[src/rtl/kairo_mon_pkg.sv]
// Shared types and register indices for the kairo run monitor.
package kairo_mon_pkg;
  typedef enum logic [1:0] {
    ST_IDLE    = 2'd0,
    ST_RUN     = 2'd1,
    ST_DONE    = 2'd2,
    ST_TIMEOUT = 2'd3
  } mon_state_e;

  localparam logic [3:0] REG_STATUS = 4'd0;
  localparam logic [3:0] REG_CYCLE  = 4'd1;
  localparam logic [3:0] REG_DDATA  = 4'd2;
  localparam logic [3:0] REG_NEVT   = 4'd3;
  localparam logic [3:0] REG_EVT0   = 4'd4;
endpackage

[src/rtl/kairo_sat_counter.sv]
// Clearable up-counter that sticks at all ones instead of wrapping.
module kairo_sat_counter #(
  parameter int W = 32
) (
  input  logic         CLK,
  input  logic         RST,
  input  logic         clr,
  input  logic         en,
  input  logic         inc,
  output logic [W-1:0] q
);
  always_ff @(posedge CLK or posedge RST) begin
    if (RST)                          q <= '0;
    else if (clr)                     q <= '0;
    else if (en && inc && (q != '1))  q <= q + 1'b1;
  end
endmodule

[src/rtl/kairo_run_monitor.sv]
// Run monitor: cycle/event counters, completion-write detect, watchdog and
// a one-cycle-latency register read port.
module kairo_run_monitor
  import kairo_mon_pkg::*;
#(
  parameter int          NUM_EVT         = 4,
  parameter int          CNT_W           = 32,
  parameter int unsigned WDOG_CYCLES     = 100000,
  parameter logic [31:0] COMPLETION_ADDR = 32'h0000_FFFC
) (
  input  logic               CLK,
  input  logic               RST,
  input  logic               START,
  input  logic [NUM_EVT-1:0] EVT,
  input  logic               D_MEM_VALID,
  input  logic               D_MEM_READY,
  input  logic [3:0]         D_MEM_WSTB,
  input  logic [31:0]        D_MEM_ADDR,
  input  logic [31:0]        D_MEM_WDATA,
  input  logic               REG_VALID,
  input  logic [3:0]         REG_ADDR,
  output logic               REG_READY,
  output logic [31:0]        REG_RDATA,
  output logic [1:0]         STATE,
  output logic               DONE,
  output logic               TIMEOUT,
  output logic [31:0]        DONE_DATA
);
  localparam logic [CNT_W-1:0] WDOG_LAST = CNT_W'(WDOG_CYCLES - 1);
  localparam logic [31:0]      WORD_MASK = ~32'h3;

  mon_state_e                        state_q;
  logic                              done_q, timeout_q;
  logic [31:0]                       ddata_q;
  logic                              rready_q;
  logic [31:0]                       rdata_q, rd_mux;
  logic [CNT_W-1:0]                  cyc_cnt;
  logic [NUM_EVT-1:0][CNT_W-1:0]     evt_cnt;
  logic                              in_run, hit, wdog;

  assign in_run = (state_q == ST_RUN);
  assign hit    = D_MEM_VALID & D_MEM_READY & (|D_MEM_WSTB) &
                  ((D_MEM_ADDR & WORD_MASK) == (COMPLETION_ADDR & WORD_MASK));
  assign wdog   = in_run && (cyc_cnt == WDOG_LAST);

  // START clears via clr, which takes priority over counting in the same cycle
  kairo_sat_counter #(.W(CNT_W)) u_cyc_cnt (
    .CLK(CLK), .RST(RST), .clr(START), .en(in_run), .inc(1'b1), .q(cyc_cnt)
  );

  kairo_sat_counter #(.W(CNT_W)) u_evt_cnt [NUM_EVT-1:0] (
    .CLK(CLK), .RST(RST), .clr(START), .en(in_run), .inc(EVT), .q(evt_cnt)
  );

  // A hit beats the watchdog; START beats both
  always_ff @(posedge CLK or posedge RST) begin
    if (RST) begin
      state_q   <= ST_IDLE;
      done_q    <= 1'b0;
      timeout_q <= 1'b0;
      ddata_q   <= '0;
    end else if (START) begin
      state_q   <= ST_RUN;
      done_q    <= 1'b0;
      timeout_q <= 1'b0;
    end else if (in_run) begin
      if (hit) begin
        state_q <= ST_DONE;
        done_q  <= 1'b1;
        ddata_q <= D_MEM_WDATA;
      end else if (wdog) begin
        state_q   <= ST_TIMEOUT;
        timeout_q <= 1'b1;
      end
    end
  end

  always_comb begin
    rd_mux = '0;
    case (REG_ADDR)
      REG_STATUS: rd_mux = {28'b0, timeout_q, done_q, state_q};
      REG_CYCLE:  rd_mux = 32'(cyc_cnt);
      REG_DDATA:  rd_mux = ddata_q;
      REG_NEVT:   rd_mux = 32'(NUM_EVT);
      default: begin
        for (int i = 0; i < NUM_EVT; i++)
          if (REG_ADDR == REG_EVT0 + 4'(i)) rd_mux = 32'(evt_cnt[i]);
      end
    endcase
  end

  always_ff @(posedge CLK or posedge RST) begin
    if (RST) begin
      rready_q <= 1'b0;
      rdata_q  <= '0;
    end else begin
      rready_q <= REG_VALID;
      if (REG_VALID) rdata_q <= rd_mux;
    end
  end

  assign REG_READY = rready_q;
  assign REG_RDATA = rdata_q;
  assign STATE     = state_q;
  assign DONE      = done_q;
  assign TIMEOUT   = timeout_q;
  assign DONE_DATA = ddata_q;
endmodule

[config.mk]
export PLATFORM = ihp-sg13g2
export DESIGN_NAME = kairo_run_monitor
export DESIGN_NICKNAME = d
export VERILOG_FILES = /design/src/rtl/kairo_mon_pkg.sv /design/src/rtl/kairo_sat_counter.sv /design/src/rtl/kairo_run_monitor.sv
export SDC_FILE = /design/constraint.sdc
export NUM_CORES = 1
export LEC_CHECK = 0
export ABC_AREA = 1
export BUFFER_PORTS_ARGS = -buffer_cell sg13g2_buf_1
export CAP_MARGIN = 20
export CORE_MARGIN = 20
export CORE_UTILIZATION = 45
export DETAILED_ROUTE_END_ITERATION = 8
export GPL_ROUTABILITY_DRIVEN = 0
export MAX_ROUTING_LAYER = Metal4
export PLACE_DENSITY = 0.74
export SLEW_MARGIN = 20
export SYNTH_ARGS = -nofsm -noshare
export SYNTH_HDL_FRONTEND = slang
export SYNTH_SLANG_ARGS = --single-unit
[constraint.sdc]
create_clock -name CLK -period 7.95 [get_ports CLK]
set_input_delay 2.385 -clock CLK [delete_from_list [all_inputs] [get_ports CLK]]
set_output_delay 2.385 -clock CLK [all_outputs]
set_load 0.02 [all_outputs]
# --- Yosys cells after proc, flatten, opt, wreduce, memory -nomap -nowiden ---
# Index checks and enable logic that the tools add are counted.
# W data, S select, Z words.
word_totals:
  register_bits: 229
  inputBits: 82
  wordCells: 87
op_classes:
  n_addsub: 5
  n_eq_ne: 16
  muxes: 26
  n_bitwise: 4
  reduce_logical: 25
op_table:
  columns: ["operator", "count"]
  rows:
  - ["$mux W32", 14]
  - ["$add A32 B1 Y32 const B", 5]
  - ["$ne A32 B32 Y1 const B", 5]
  - ["$pmux W32 S4", 1]
  - ["$eq A32 B17 Y1 const B", 1]
  - ["$eq A30 B14 Y1 const B", 1]
  - ["$eq A4 B3 Y1 const B", 4]
  - ["$reduce_bool A2 Y1", 8]
  - ["$logic_and A1 B1 Y1", 10]
  - ["$eq A4 B2 Y1 const B", 2]
  - ["$mux W2", 4]
  - ["$mux W1", 7]
  - ["$reduce_and A3 Y1", 2]
  - ["$eq A4 B1 Y1 const B", 1]
  - ["$logic_not A4 Y1", 1]
  - ["$reduce_and A2 Y1", 2]
  - ["$reduce_or A4 Y1", 1]
  - ["$and A1 B1 Y1", 3]
  - ["$reduce_bool A3 Y1", 1]
  - ["$eq A2 B1 Y1 const B", 1]
  - ["$ne A2 B2 Y1 const B", 1]
  - ["$not A1 Y1", 1]

# --- Depth between registers and ports, before layout ---
# Gate-level depths: netlist of the first run.
logic_depth:
  ltp_word: 6
  mapped_depth: 20

# --- Hierarchy ---
# A second synthesis of the first run with hierarchy kept.
hier_totals:
  cells_unflattened: 1971
  hier_area_um2: 25638.0
by_module_without_submodules:
  columns: ["mod", "n_inst", "cells_per_inst", "area_each_um2"]
  rows:
  - ["kairo_sat_counter", 5, 266, 3431.0]
  - ["kairo_run_monitor", 1, 641, 8482.9]

# --- Least setup slack after synthesis of the first run ---
# Ideal clock, no wire load.
synth_path:
  kind: "input to register"
  from: "input port D_MEM_ADDR[18]"
  to: "register ddata_q[14] (netlist: DONE_DATA[14])"
  setup_time_ns: 0.119
  arrival_ns: 3.542
  required_ns: 7.831
  setup_slack_ns: 4.289
  stages: 8
  n_path_buf: 2
  path_cell_list: "nor4_1 > nand4_1 > or4_1 > nor4_1 > nand3_1 > buf_1 > buf_1 > mux2_1"
synth_via:
  elab_chain_cells: 3
synth_rtl:
  columns: ["item", "line", "rtl"]
  rows:
  - ["start: declaration", "kairo_run_monitor.sv:18", "input logic [31:0] D_MEM_ADDR,"]
  - ["$eq A30 B14 Y1", "kairo_run_monitor.sv:43", "((D_MEM_ADDR & WORD_MASK) == (COMPLETION_ADDR & WORD_MASK));"]
  - ["$and A1 B1 Y1", "kairo_run_monitor.sv:42", "assign hit = D_MEM_VALID & D_MEM_READY & (|D_MEM_WSTB) &"]
  - ["$reduce_and A3 Y1 (no source line)", null, null]
  - ["end signal: assignment", "kairo_run_monitor.sv:61", "ddata_q <= '0;"]
  - ["end signal: assignment", "kairo_run_monitor.sv:70", "ddata_q <= D_MEM_WDATA;"]
  - ["end: declaration", "kairo_run_monitor.sv:34", "logic [31:0] ddata_q;"]
# Every way passes these cells.
# A chain may end at the register's enable or synchronous reset.

# --- Worst setup path in the final report of the first run ---
layout_path:
  from: "register u_evt_cnt[0].q[0]"
  to: "register u_evt_cnt[0].q[26]"
layout_via:
  elab_chain_cells: 3
layout_rtl:
  columns: ["item", "line", "rtl"]
  rows:
  - ["start: declaration", "kairo_sat_counter.sv:10", "output logic [W-1:0] q"]
  - ["start signal: assignment", "kairo_sat_counter.sv:15", "else if (en && inc && (q != '1)) q <= q + 1'b1;"]
  - ["$add A32 B1 Y32 / $ne A32 B32 Y1 (equally long branches)", "kairo_sat_counter.sv:15", null]
  - ["$mux W32 / $logic_and A1 B1 Y1 (equally long branches)", "kairo_sat_counter.sv:15", null]
  - ["$mux W32 / $reduce_bool A2 Y1 (equally long branches)", null, null]
# Parallel ways exist; a longest one is shown, timed or not. The select of a mux whose other input is x is not followed.

==> metrics.txt, run 1 <==
status finished, final reports clean; wire length on Metal4 4220 microns; Metal2 WL 28,100 microns; Die H 270 microns; Crit. path cell count 19; Syn-to-layout area delta 12.2%; worst hold-check slack 288 ps; pin count of the biggest net entering global routing 9; Clock Path Buffers 3; placed insts 1,807; CP max FO 8; diode count 0; post-synthesis area per instance 14.8 sq um; skew final 13.4 ps; crit start category flip-flop; Seq/Total Area, Yosys 47.1%; Cell variety after synth 30; CTS clk-pin slew, worst paths 30 ps; Non-Filler Instances 1,849; DR WL Metal3 25,900 microns; Total Wirelength 58,200 microns; Final Hold Fails 0; ys flop type dfrbpq_1; vias in the first global route 12,200; Post-CTS Setup Inserts 0; Port Buffers 148; Resize count post-CTS 0; PD cells 102 mW/mm^2; initial DRC count 1,065; Setup Total Neg Slack 0 ps; P_sw 0.441 mW; tap cells 0; Fillers 2,906; Vias 12,600; initial antenna violation count 0; most common cell after layout, fill and taps aside buf_1; Max Freq 215 MHz; FP Rows 60; CTS Buf Count 38; Seq cells post-synth 229; Via density 6.84; hold path cells 2; P_leak 1730 nW; first-pass GRT wire length 87,300 microns; Slowest Stage Delay on Critical Path 650 ps; IO Count 151; CTS tree done; period utilization 58.6%; Initial Util 45.7%; min Tclk post-route 4660 ps; clock latency on the worst-skew pair 300 ps; Arrival @ worst endpoint 4840 ps; slew margin rel. 72.2%; Setup crit end kind flip-flop; fin nets 1,929; HPWL after DPL 46,000 microns; proportion of layout cells with a drive suffix above 1 4.27%; Sw Share 16.2%; final setup fails 0; Hold Buf Count CTS 0; critical path required time 8130 ps; delay-heaviest family, CP simple AND/OR/NAND/NOR gates; routed len/inst 31.5 microns; global-route usage over all layers 14.3%; most frequent cells in the layout 312 x buf_1, 266 x nand2_1, 229 x dfrbpq_1, 174 x inv_1, 163 x nand3_1; syn_nets 1,689; Hold/Removal Path Class flip-flop to flip-flop; worst-margin pin slew 698 ps; Mapped Cells 1,607; crit path kind flip-flop to flip-flop; Mapped Area 0.0238 sq mm; worst r2r path cells 19; die area 0.0730 sq mm; H-tree levels 3; clock power share 37.8%; Buffers & Inverters on Critical Path 2; root buffer cell buf_8; DR DRC count 0; Max Cap Violations 0; crit-path cells nand2_2, nor3_2, nand4_1, nor3_2, nand4_1, nor3_2, nand4_1, nor3_2, nand4_1, nor3_2, nand4_1, nor3_2, nand4_1, nand2_2, buf_1, buf_1, nand2_1, nand2_1, nand2_1; Sink Count 229; GRT overflow 0; YS warnings 1; core region area 0.0521 sq mm; Top Metal Used Metal4; max-fanout violation count 0; Die Wd 270 microns; critical path's slowest cell nand4_1; VDD IR max 3310 uV; Seq pwr share 58.1%; combinational power share 4.1%; Internal Pwr Total 2.28 mW; count of pins over their slew limit 0; unrepaired setup endpoints after global routing no; TritonRoute pass-1 iters 4; Final ANT Viol Nets 0
## cell usage after synthesis (29+ instances only)
master / n / area share, %
nand2_1: 266 / 8.1
dfrbpq_1: 229 / 47
inv_1: 174 / 4.0
nand3_1: 163 / 6.2
nor2_1: 116 / 3.5
nand4_1: 109 / 5.0
buf_1: 79 / 2.4
a21oi_1: 66 / 2.5
a221oi_1: 53 / 3.2
o21ai_1: 42 / 1.6
nor3_1: 41 / 1.6
a22oi_1: 37 / 1.7
nor2b_1: 35 / 1.3
mux2_1: 34 / 2.6
xnor2_1: 31 / 1.9
nor3_2: 29 / 2.0
## layer usage
metal	vias up	track usage, %
Metal5	-	-
Metal4	0	0.700
Metal3	613	16.2
Metal2	5852	25.3
Metal1	6182	-
## tightest hold or removal path, cell delays in order, from the launching register on
cell and delay [ps]:
dfrbpq_1 170, a21oi_1 50, nor2_1 30
## through the flow
stage	power, mW	area (sq um)	utilization (%)	setup slack (ps)
5_1_grt	2.77	26700	51.3	2850
2_1_floorplan	1.68	23800	-	1480
3_3_place_gp	1.70	25100	48.0	3250
3_5_place_dp	1.70	25100	48.0	3180
6_report	2.72	26700	51.3	3290
4_1_cts	2.72	26700	51.3	3380
## layout make-up
type / instances / area, sq um / area share, %
Clock buffer: 42 / 1690 / 6.31
Inverter: 174 / 947 / 3.54
Multi-Input combinational cell: 1092 / 10600 / 39.7
Sequential cell: 229 / 11200 / 42.0
Timing Repair Buffer: 312 / 2260 / 8.47
## registers in the layout (all words and copies together), names as in the netlist
name and count:
STATE 2, TIMEOUT 1, DONE 1, DONE_DATA 32
REG_RDATA 32, REG_READY 1, u_cyc_cnt.q 32, u_evt_cnt.q 128
## power groups by stage
stage / Sequential [mW] / Clock (mW) / Combinational, mW
floorplan: 1.61 / 0 / 0.0604
detailed placement: 1.60 / 0 / 0.109
global route: 1.58 / 1.07 / 0.122
finish: 1.58 / 1.03 / 0.111
CTS: 1.58 / 1.03 / 0.110
global placement: 1.60 / 0 / 0.106
## cell families (layout without fill, tap and decap cells)
| logic type | Yosys count | after routing | share of synthesized area [%] |
|---|---|---|---|
| mux | 34 | 34 | 2.59 |
| compound gates | 209 | 209 | 9.61 |
| simple gates | 806 | 806 | 29.8 |
| flops | 229 | 229 | 47.1 |
| buf+inv | 286 | 528 | 8.35 |
| xor+xnor | 43 | 43 | 2.62 |
## worst paths after layout
| check | from | slack, ps | end |
|---|---|---|---|
| max | u_evt_cnt[0].q[0]$_DFFE_PP0P_ | 3290 | u_evt_cnt[0].q[26]$_DFFE_PP0P_ |
| min | u_evt_cnt[3].q[2]$_DFFE_PP0P_ | 290 | u_evt_cnt[3].q[2]$_DFFE_PP0P_ |
| max reg2reg | u_evt_cnt[0].q[0]$_DFFE_PP0P_ | 3290 | u_evt_cnt[0].q[26]$_DFFE_PP0P_ |
| min reg2reg | u_evt_cnt[3].q[2]$_DFFE_PP0P_ | 290 | u_evt_cnt[3].q[2]$_DFFE_PP0P_ |
| max in group asynchronous | RST | 3990 | REG_RDATA[14]$_DFFE_PP0P_ |
| min in group asynchronous | RST | 2360 | u_evt_cnt[1].q[22]$_DFFE_PP0P_ |
(Power assumes the default switching activity.)
==> run 2: changes to the inputs <==
--- a/config.mk
+++ b/config.mk
@@ -5,7 +5,7 @@
 export SDC_FILE = /design/constraint.sdc
 export NUM_CORES = 1
 export LEC_CHECK = 0
-export ABC_AREA = 1
+export ABC_AREA = 0
 export BUFFER_PORTS_ARGS = -buffer_cell sg13g2_buf_1
 export CAP_MARGIN = 20
 export CORE_MARGIN = 20
==> constraint.sdc (replaced) <==
create_clock -name CLK -period 4.4 [get_ports CLK]
set_input_delay 1.32 -clock CLK [delete_from_list [all_inputs] [get_ports CLK]]
set_output_delay 1.32 -clock CLK [all_outputs]
set_load 0.02 [all_outputs]
==> run 2 against run 1 <==
Core utilization shrank 0.88 points. Global-route usage shrank 1.3 points. Combinational power grew 19%. Area after synthesis grew 0.78%. Sequential share of layout area grew 0.64 points. Critical path depth shrank 12. Largest cell class unchanged.
==> metrics.txt, run 2 <==
Final Hold Fails 0; CTS clk-pin slew, worst paths 20 ps; Via density 7.18; fin nets 1,698; Syn-to-layout area delta 9.66%; max reg flops 128; VDD IR max 2720 uV; initial antenna violation count 0; Non-Filler Instances 1,618; Initial Util 46.0%; crit start category primary input; biggest area consumer among synthesized cells dfrbpq_1; CTS tree done; Die H 271 microns; share of the synthesized area in the top cell type 46.7%; P_leak 1760 nW; post-synthesis area per instance 16.4 sq um; core region area 0.0523 sq mm; Setup Total Neg Slack 0 ps; YS warnings 1; pre-CTS setup slack 1090 ps; Seq/Total Area, Yosys 46.7%; unrepaired setup endpoints after global routing no; Mapped Cells 1,465; crit path kind primary input to flip-flop; count of pins over their slew limit 0; worst-margin pin slew 668 ps; min Tclk post-route 2950 ps; vias in the first global route 11,600; Hold Buf Count CTS 0; HPWL after DPL 42,200 microns; slew margin rel. 73.4%; Arrival @ worst endpoint 3130 ps; Seq cells post-synth 229; Post-CTS Setup Inserts 0; global-route usage over all layers 12.9%; CP max FO 7; Sink Count 229; clock latency on the worst-skew pair 300 ps; GRT overflow 0; final worst slack 1450 ps; Total Wirelength 53,100 microns; routed len/inst 32.8 microns; die area 0.0734 sq mm; Setup crit end kind flip-flop; first-pass GRT wire length 80,800 microns; status finished, final reports clean; ranking of synthesized cells by area dfrbpq_1 47%, mux2_1 8.1%, or3_1 4.0%; Cell variety after synth 33; most frequent cells in the layout 276 x buf_1, 229 x dfrbpq_1, 107 x mux2_1, 95 x a21oi_1; Largest Register u_evt_cnt.q; placed insts 1,576; IO Count 151; PD cells 183 mW/mm^2; final setup fails 0; count leader, synth dfrbpq_1; Hold/Removal Path Class flip-flop to flip-flop; Synth top cells by count 229 x dfrbpq_1, 107 x mux2_1, 106 x buf_1; FP Rows 60; Max Cap Violations 0; most common cell after layout, fill and taps aside buf_1; ys flop type dfrbpq_1; TritonRoute pass-1 iters 4; pin count of the biggest net entering global routing 9; period utilization 67.1%; critical path required time 4580 ps; Mapped Area 0.0240 sq mm; DR DRC count 0; Resize count post-CTS 0; H-tree levels 3; proportion of layout cells with a drive suffix above 1 3.71%; initial DRC count 732; Port Buffers 148; Final ANT Viol Nets 0; tap cells 0; CTS Buf Count 38; diode count 0; Die Wd 271 microns; root buffer cell buf_8; syn_nets 1,547; Max Freq 339 MHz; Clock Path Buffers 3; Vias 11,600; skew final 11.1 ps; max-fanout violation count 0
run 2: metrics by stage:
step / util [%] / hold WS (ps) / cell area (sq um) / power (mW)
floorplan: - / 284 / 24000 / 2.95
global placement: 47.2 / 284 / 24600 / 2.99
detailed placement: 47.2 / 292 / 24600 / 2.99
CTS: 50.4 / 300 / 26300 / 4.83
global route: 50.4 / 316 / 26300 / 4.92
finish: 50.4 / 296 / 26300 / 4.83
run 2: cell families after synthesis:
logic type      synth area share, %
simple gates                   25.9
compound gates                 11.5
mux                            8.09
buf+inv                        6.88
flops                          46.7
xor+xnor                      0.967
run 2: cell type report:
class                           count  area (sq um)
Sequential cell                   229         11200
Clock buffer                       42          1690
Multi-Input combinational cell   1021         11100
Timing Repair Buffer              278          2020
Inverter                           48           263
Fill cell                        2916         25900
run 2: metal layers:
layer   wire [microns]  track usage [%]  up-vias  part of all wire [%]
Metal3           24000             14.7      415                    45
Metal5               0                -        -                     0
Metal1               -                -     5746                     -
Metal4            2530            0.218        0                   4.8
Metal2           26600             23.3     5454                    50
run 2: final timing paths:
kind / startpoint / to / slack [ps] / cells after the start
max: D_MEM_ADDR[16] / DONE_DATA[18]$_DFFE_PP0P_ / 1450 / 7
min: REG_RDATA[6]$_DFFE_PP0P_ / REG_RDATA[6]$_DFFE_PP0P_ / 300 / 2
max reg2reg: u_evt_cnt[0].q[2]$_DFFE_PP0P_ / u_evt_cnt[0].q[10]$_DFFE_PP0P_ / 2340 / 8
min reg2reg: REG_RDATA[6]$_DFFE_PP0P_ / REG_RDATA[6]$_DFFE_PP0P_ / 300 / 2
max in group asynchronous: RST / u_evt_cnt[3].q[25]$_DFFE_PP0P_ / 2080 / 6
min in group asynchronous: RST / u_evt_cnt[3].q[21]$_DFFE_PP0P_ / 1320 / 2
run 2: where the power goes:
group | switching, mW | internal (mW)
sequential | 0.00781 | 2.83
combinational | 0.0896 | 0.0427
clock | 0.636 | 1.22
total | 0.733 | 4.09
run 2: critical path, cell delays in order:
cell	delay, ps
buf_1	50
or4_1	210
nor4_1	150
nand4_1	290
nand3b_1	620
buf_1	310
mux2_1	180
==> run 3: changes to the inputs <==
--- a/config.mk
+++ b/config.mk
@@ -13,7 +13,7 @@
 export DETAILED_ROUTE_END_ITERATION = 8
 export GPL_ROUTABILITY_DRIVEN = 0
 export MAX_ROUTING_LAYER = Metal4
-export PLACE_DENSITY = 0.74
+export PLACE_DENSITY = 0.76
 export SLEW_MARGIN = 20
 export SYNTH_ARGS = -nofsm -noshare
 export SYNTH_HDL_FRONTEND = slang
==> constraint.sdc (replaced) <==
create_clock -name CLK -period 2.6 [get_ports CLK]
set_input_delay 0.78 -clock CLK [delete_from_list [all_inputs] [get_ports CLK]]
set_output_delay 0.78 -clock CLK [all_outputs]
set_load 0.02 [all_outputs]
==> run 3 against run 2 <==
Global-route usage grew 0.30 points. Flip-flop and latch count did not move. Non-clock buffer count increased by 32. Clock-buffer cell count is the same. Hold slack improved by 1.7 ps. Die area unchanged. Wire length is 1.9% higher. Clock power increased by 68%. Critical path depth is 1 higher. Critical path type unchanged. Critical endpoint is now DONE_DATA[16]$_DFFE_PP0P_. Largest cell class unchanged. Highest routed layer unchanged.
==> metrics.txt, run 3 (same netlist as run 2, synthesis figures left out) <==
min Tclk post-route 2100 ps; global-route usage over all layers 13.2%; root buffer cell buf_8; CTS tree done; clock latency on the worst-skew pair 290 ps; Final ANT Viol Nets 0; Total Wirelength 54,100 microns; Final Hold Fails 0; PD cells 306 mW/mm^2; Buffers & Inverters on Critical Path 3; Hold Buf Count CTS 0; TritonRoute pass-1 iters 5; count of pins over their slew limit 0; dpl cell area 0.0250 sq mm; fin nets 1,730; Max Freq 476 MHz; Sink Count 229; worst hold-check slack 298 ps; H-tree levels 3; Final Cell Area 0.0267 sq mm; most frequent cells in the layout 297 x buf_1, 229 x dfrbpq_1, 107 x mux2_1, 95 x a21oi_1; Setup Total Neg Slack 0 ps; initial antenna violation count 0; crit-path cells buf_1, or4_1, nor4_1, nand4_1, nand3b_1, buf_1, buf_1, mux2_1; Seq pwr share 58.8%; core region area 0.0523 sq mm; Arrival @ worst endpoint 2270 ps; skew final 9.52 ps; Hold/Removal Path Class flip-flop to flip-flop; combinational power share 2.9%; Vias 11,800; slew margin rel. 74.8%; tap cells 0; P_leak 1740 nW; unrepaired setup endpoints after global routing no; VDD IR max 6260 uV; Via density 7.13; clock power share 38.3%; P_sw 1.23 mW; Initial Util 46.0%; FP Rows 60; most common cell after layout, fill and taps aside buf_1; CTS Buf Count 38; status finished, final reports clean; Largest Register u_evt_cnt.q; Clock Path Buffers 3; Tot Pwr 8.16 mW; Slowest Stage Delay on Critical Path 240 ps; GRT overflow 0; Setup crit end kind flip-flop; DR DRC count 0; diode count 0; CTS clk-pin slew, worst paths 20 ps; Internal Pwr Total 6.93 mW; Port Buffers 148; Resize count post-CTS 0; Final Core Density 51.0%; pin count of the biggest net entering global routing 9; max reg flops 128; Max Cap Violations 0; max-fanout violation count 0; critical path required time 2770 ps; crit path kind primary input to flip-flop; Syn-to-layout area delta 11.0%; crit start category primary input; CP max FO 7; HPWL after DPL 42,900 microns; IO Count 151; Sw Share 15.0%; critical path's slowest cell buf_1; Die H 271 microns; proportion of layout cells with a drive suffix above 1 4.30%; first-pass GRT wire length 82,500 microns; period utilization 80.8%; initial DRC count 784; Die Wd 271 microns; routed len/inst 32.8 microns; final setup fails 0; die area 0.0734 sq mm; Post-CTS Setup Inserts 0; worst-margin pin slew 631 ps; delay-heaviest family, CP simple AND/OR/NAND/NOR gates; vias in the first global route 11,600; Worst path most repeated cell buf_1
-- run 3: cell types whose count changed in the layout (fill, tap and decap cells not counted) --
cell,before,now
buf_8,10,14
buf_1,276,297
buf_4,0,2
inv_2,1,0
inv_4,0,1
buf_2,2,7
-- run 3: cell type report --
type                       count  area, sq um
multi-input combinational   1021        11100
fill                        2924        25600
timing repair buffer         310         2340
sequential                   229        11200
clock buffer                  42         1690
inverter                      48          267
-- run 3: worst reg2reg max path, stage by stage, from the launching register on --
cell,delay (ps)
dfrbpq_1,240
and4_1,240
nand4_1,150
buf_1,170
nor4_1,550
buf_1,280
nor3_1,80
mux2_1,140
-- run 3: through the flow --
step | cells | setup slack [ps]
global route | 1650 | 405
detailed placement | 1608 | 200
finish | 1650 | 498
global placement | 1608 | 244
floorplan | 1465 | 605
CTS | 1650 | 516
-- run 3: final timing paths --
path	startpoint	slack, ps	endpoint	cells past startpoint
max	D_MEM_ADDR[16]	500	DONE_DATA[16]$_DFFE_PP0P_	8
min	REG_RDATA[6]$_DFFE_PP0P_	300	REG_RDATA[6]$_DFFE_PP0P_	2
max reg2reg	u_evt_cnt[2].q[1]$_DFFE_PP0P_	630	u_evt_cnt[2].q[2]$_DFFE_PP0P_	7
min reg2reg	REG_RDATA[6]$_DFFE_PP0P_	300	REG_RDATA[6]$_DFFE_PP0P_	2
max in group asynchronous	RST	1140	u_evt_cnt[3].q[7]$_DFFE_PP0P_	5
min in group asynchronous	RST	760	REG_RDATA[16]$_DFFE_PP0P_	2
-- run 3: layer usage --
metal	wire (microns)	up-vias	GRT usage, %	share of wire (%)
Metal2	27100	5521	24.0	50
Metal4	2820	0	0.0944	5.2
Metal5	0	-	-	0
Metal1	-	5802	-	-
Metal3	24200	445	15.0	45
-- run 3: power groups by stage --
stage	registers [mW]	clock network, mW	logic, mW
3_3_place_gp	4.84	0	0.228
5_1_grt	4.80	3.27	0.258
3_5_place_dp	4.84	0	0.233
2_1_floorplan	4.84	0	0.132
6_report	4.80	3.13	0.236
4_1_cts	4.80	3.14	0.235
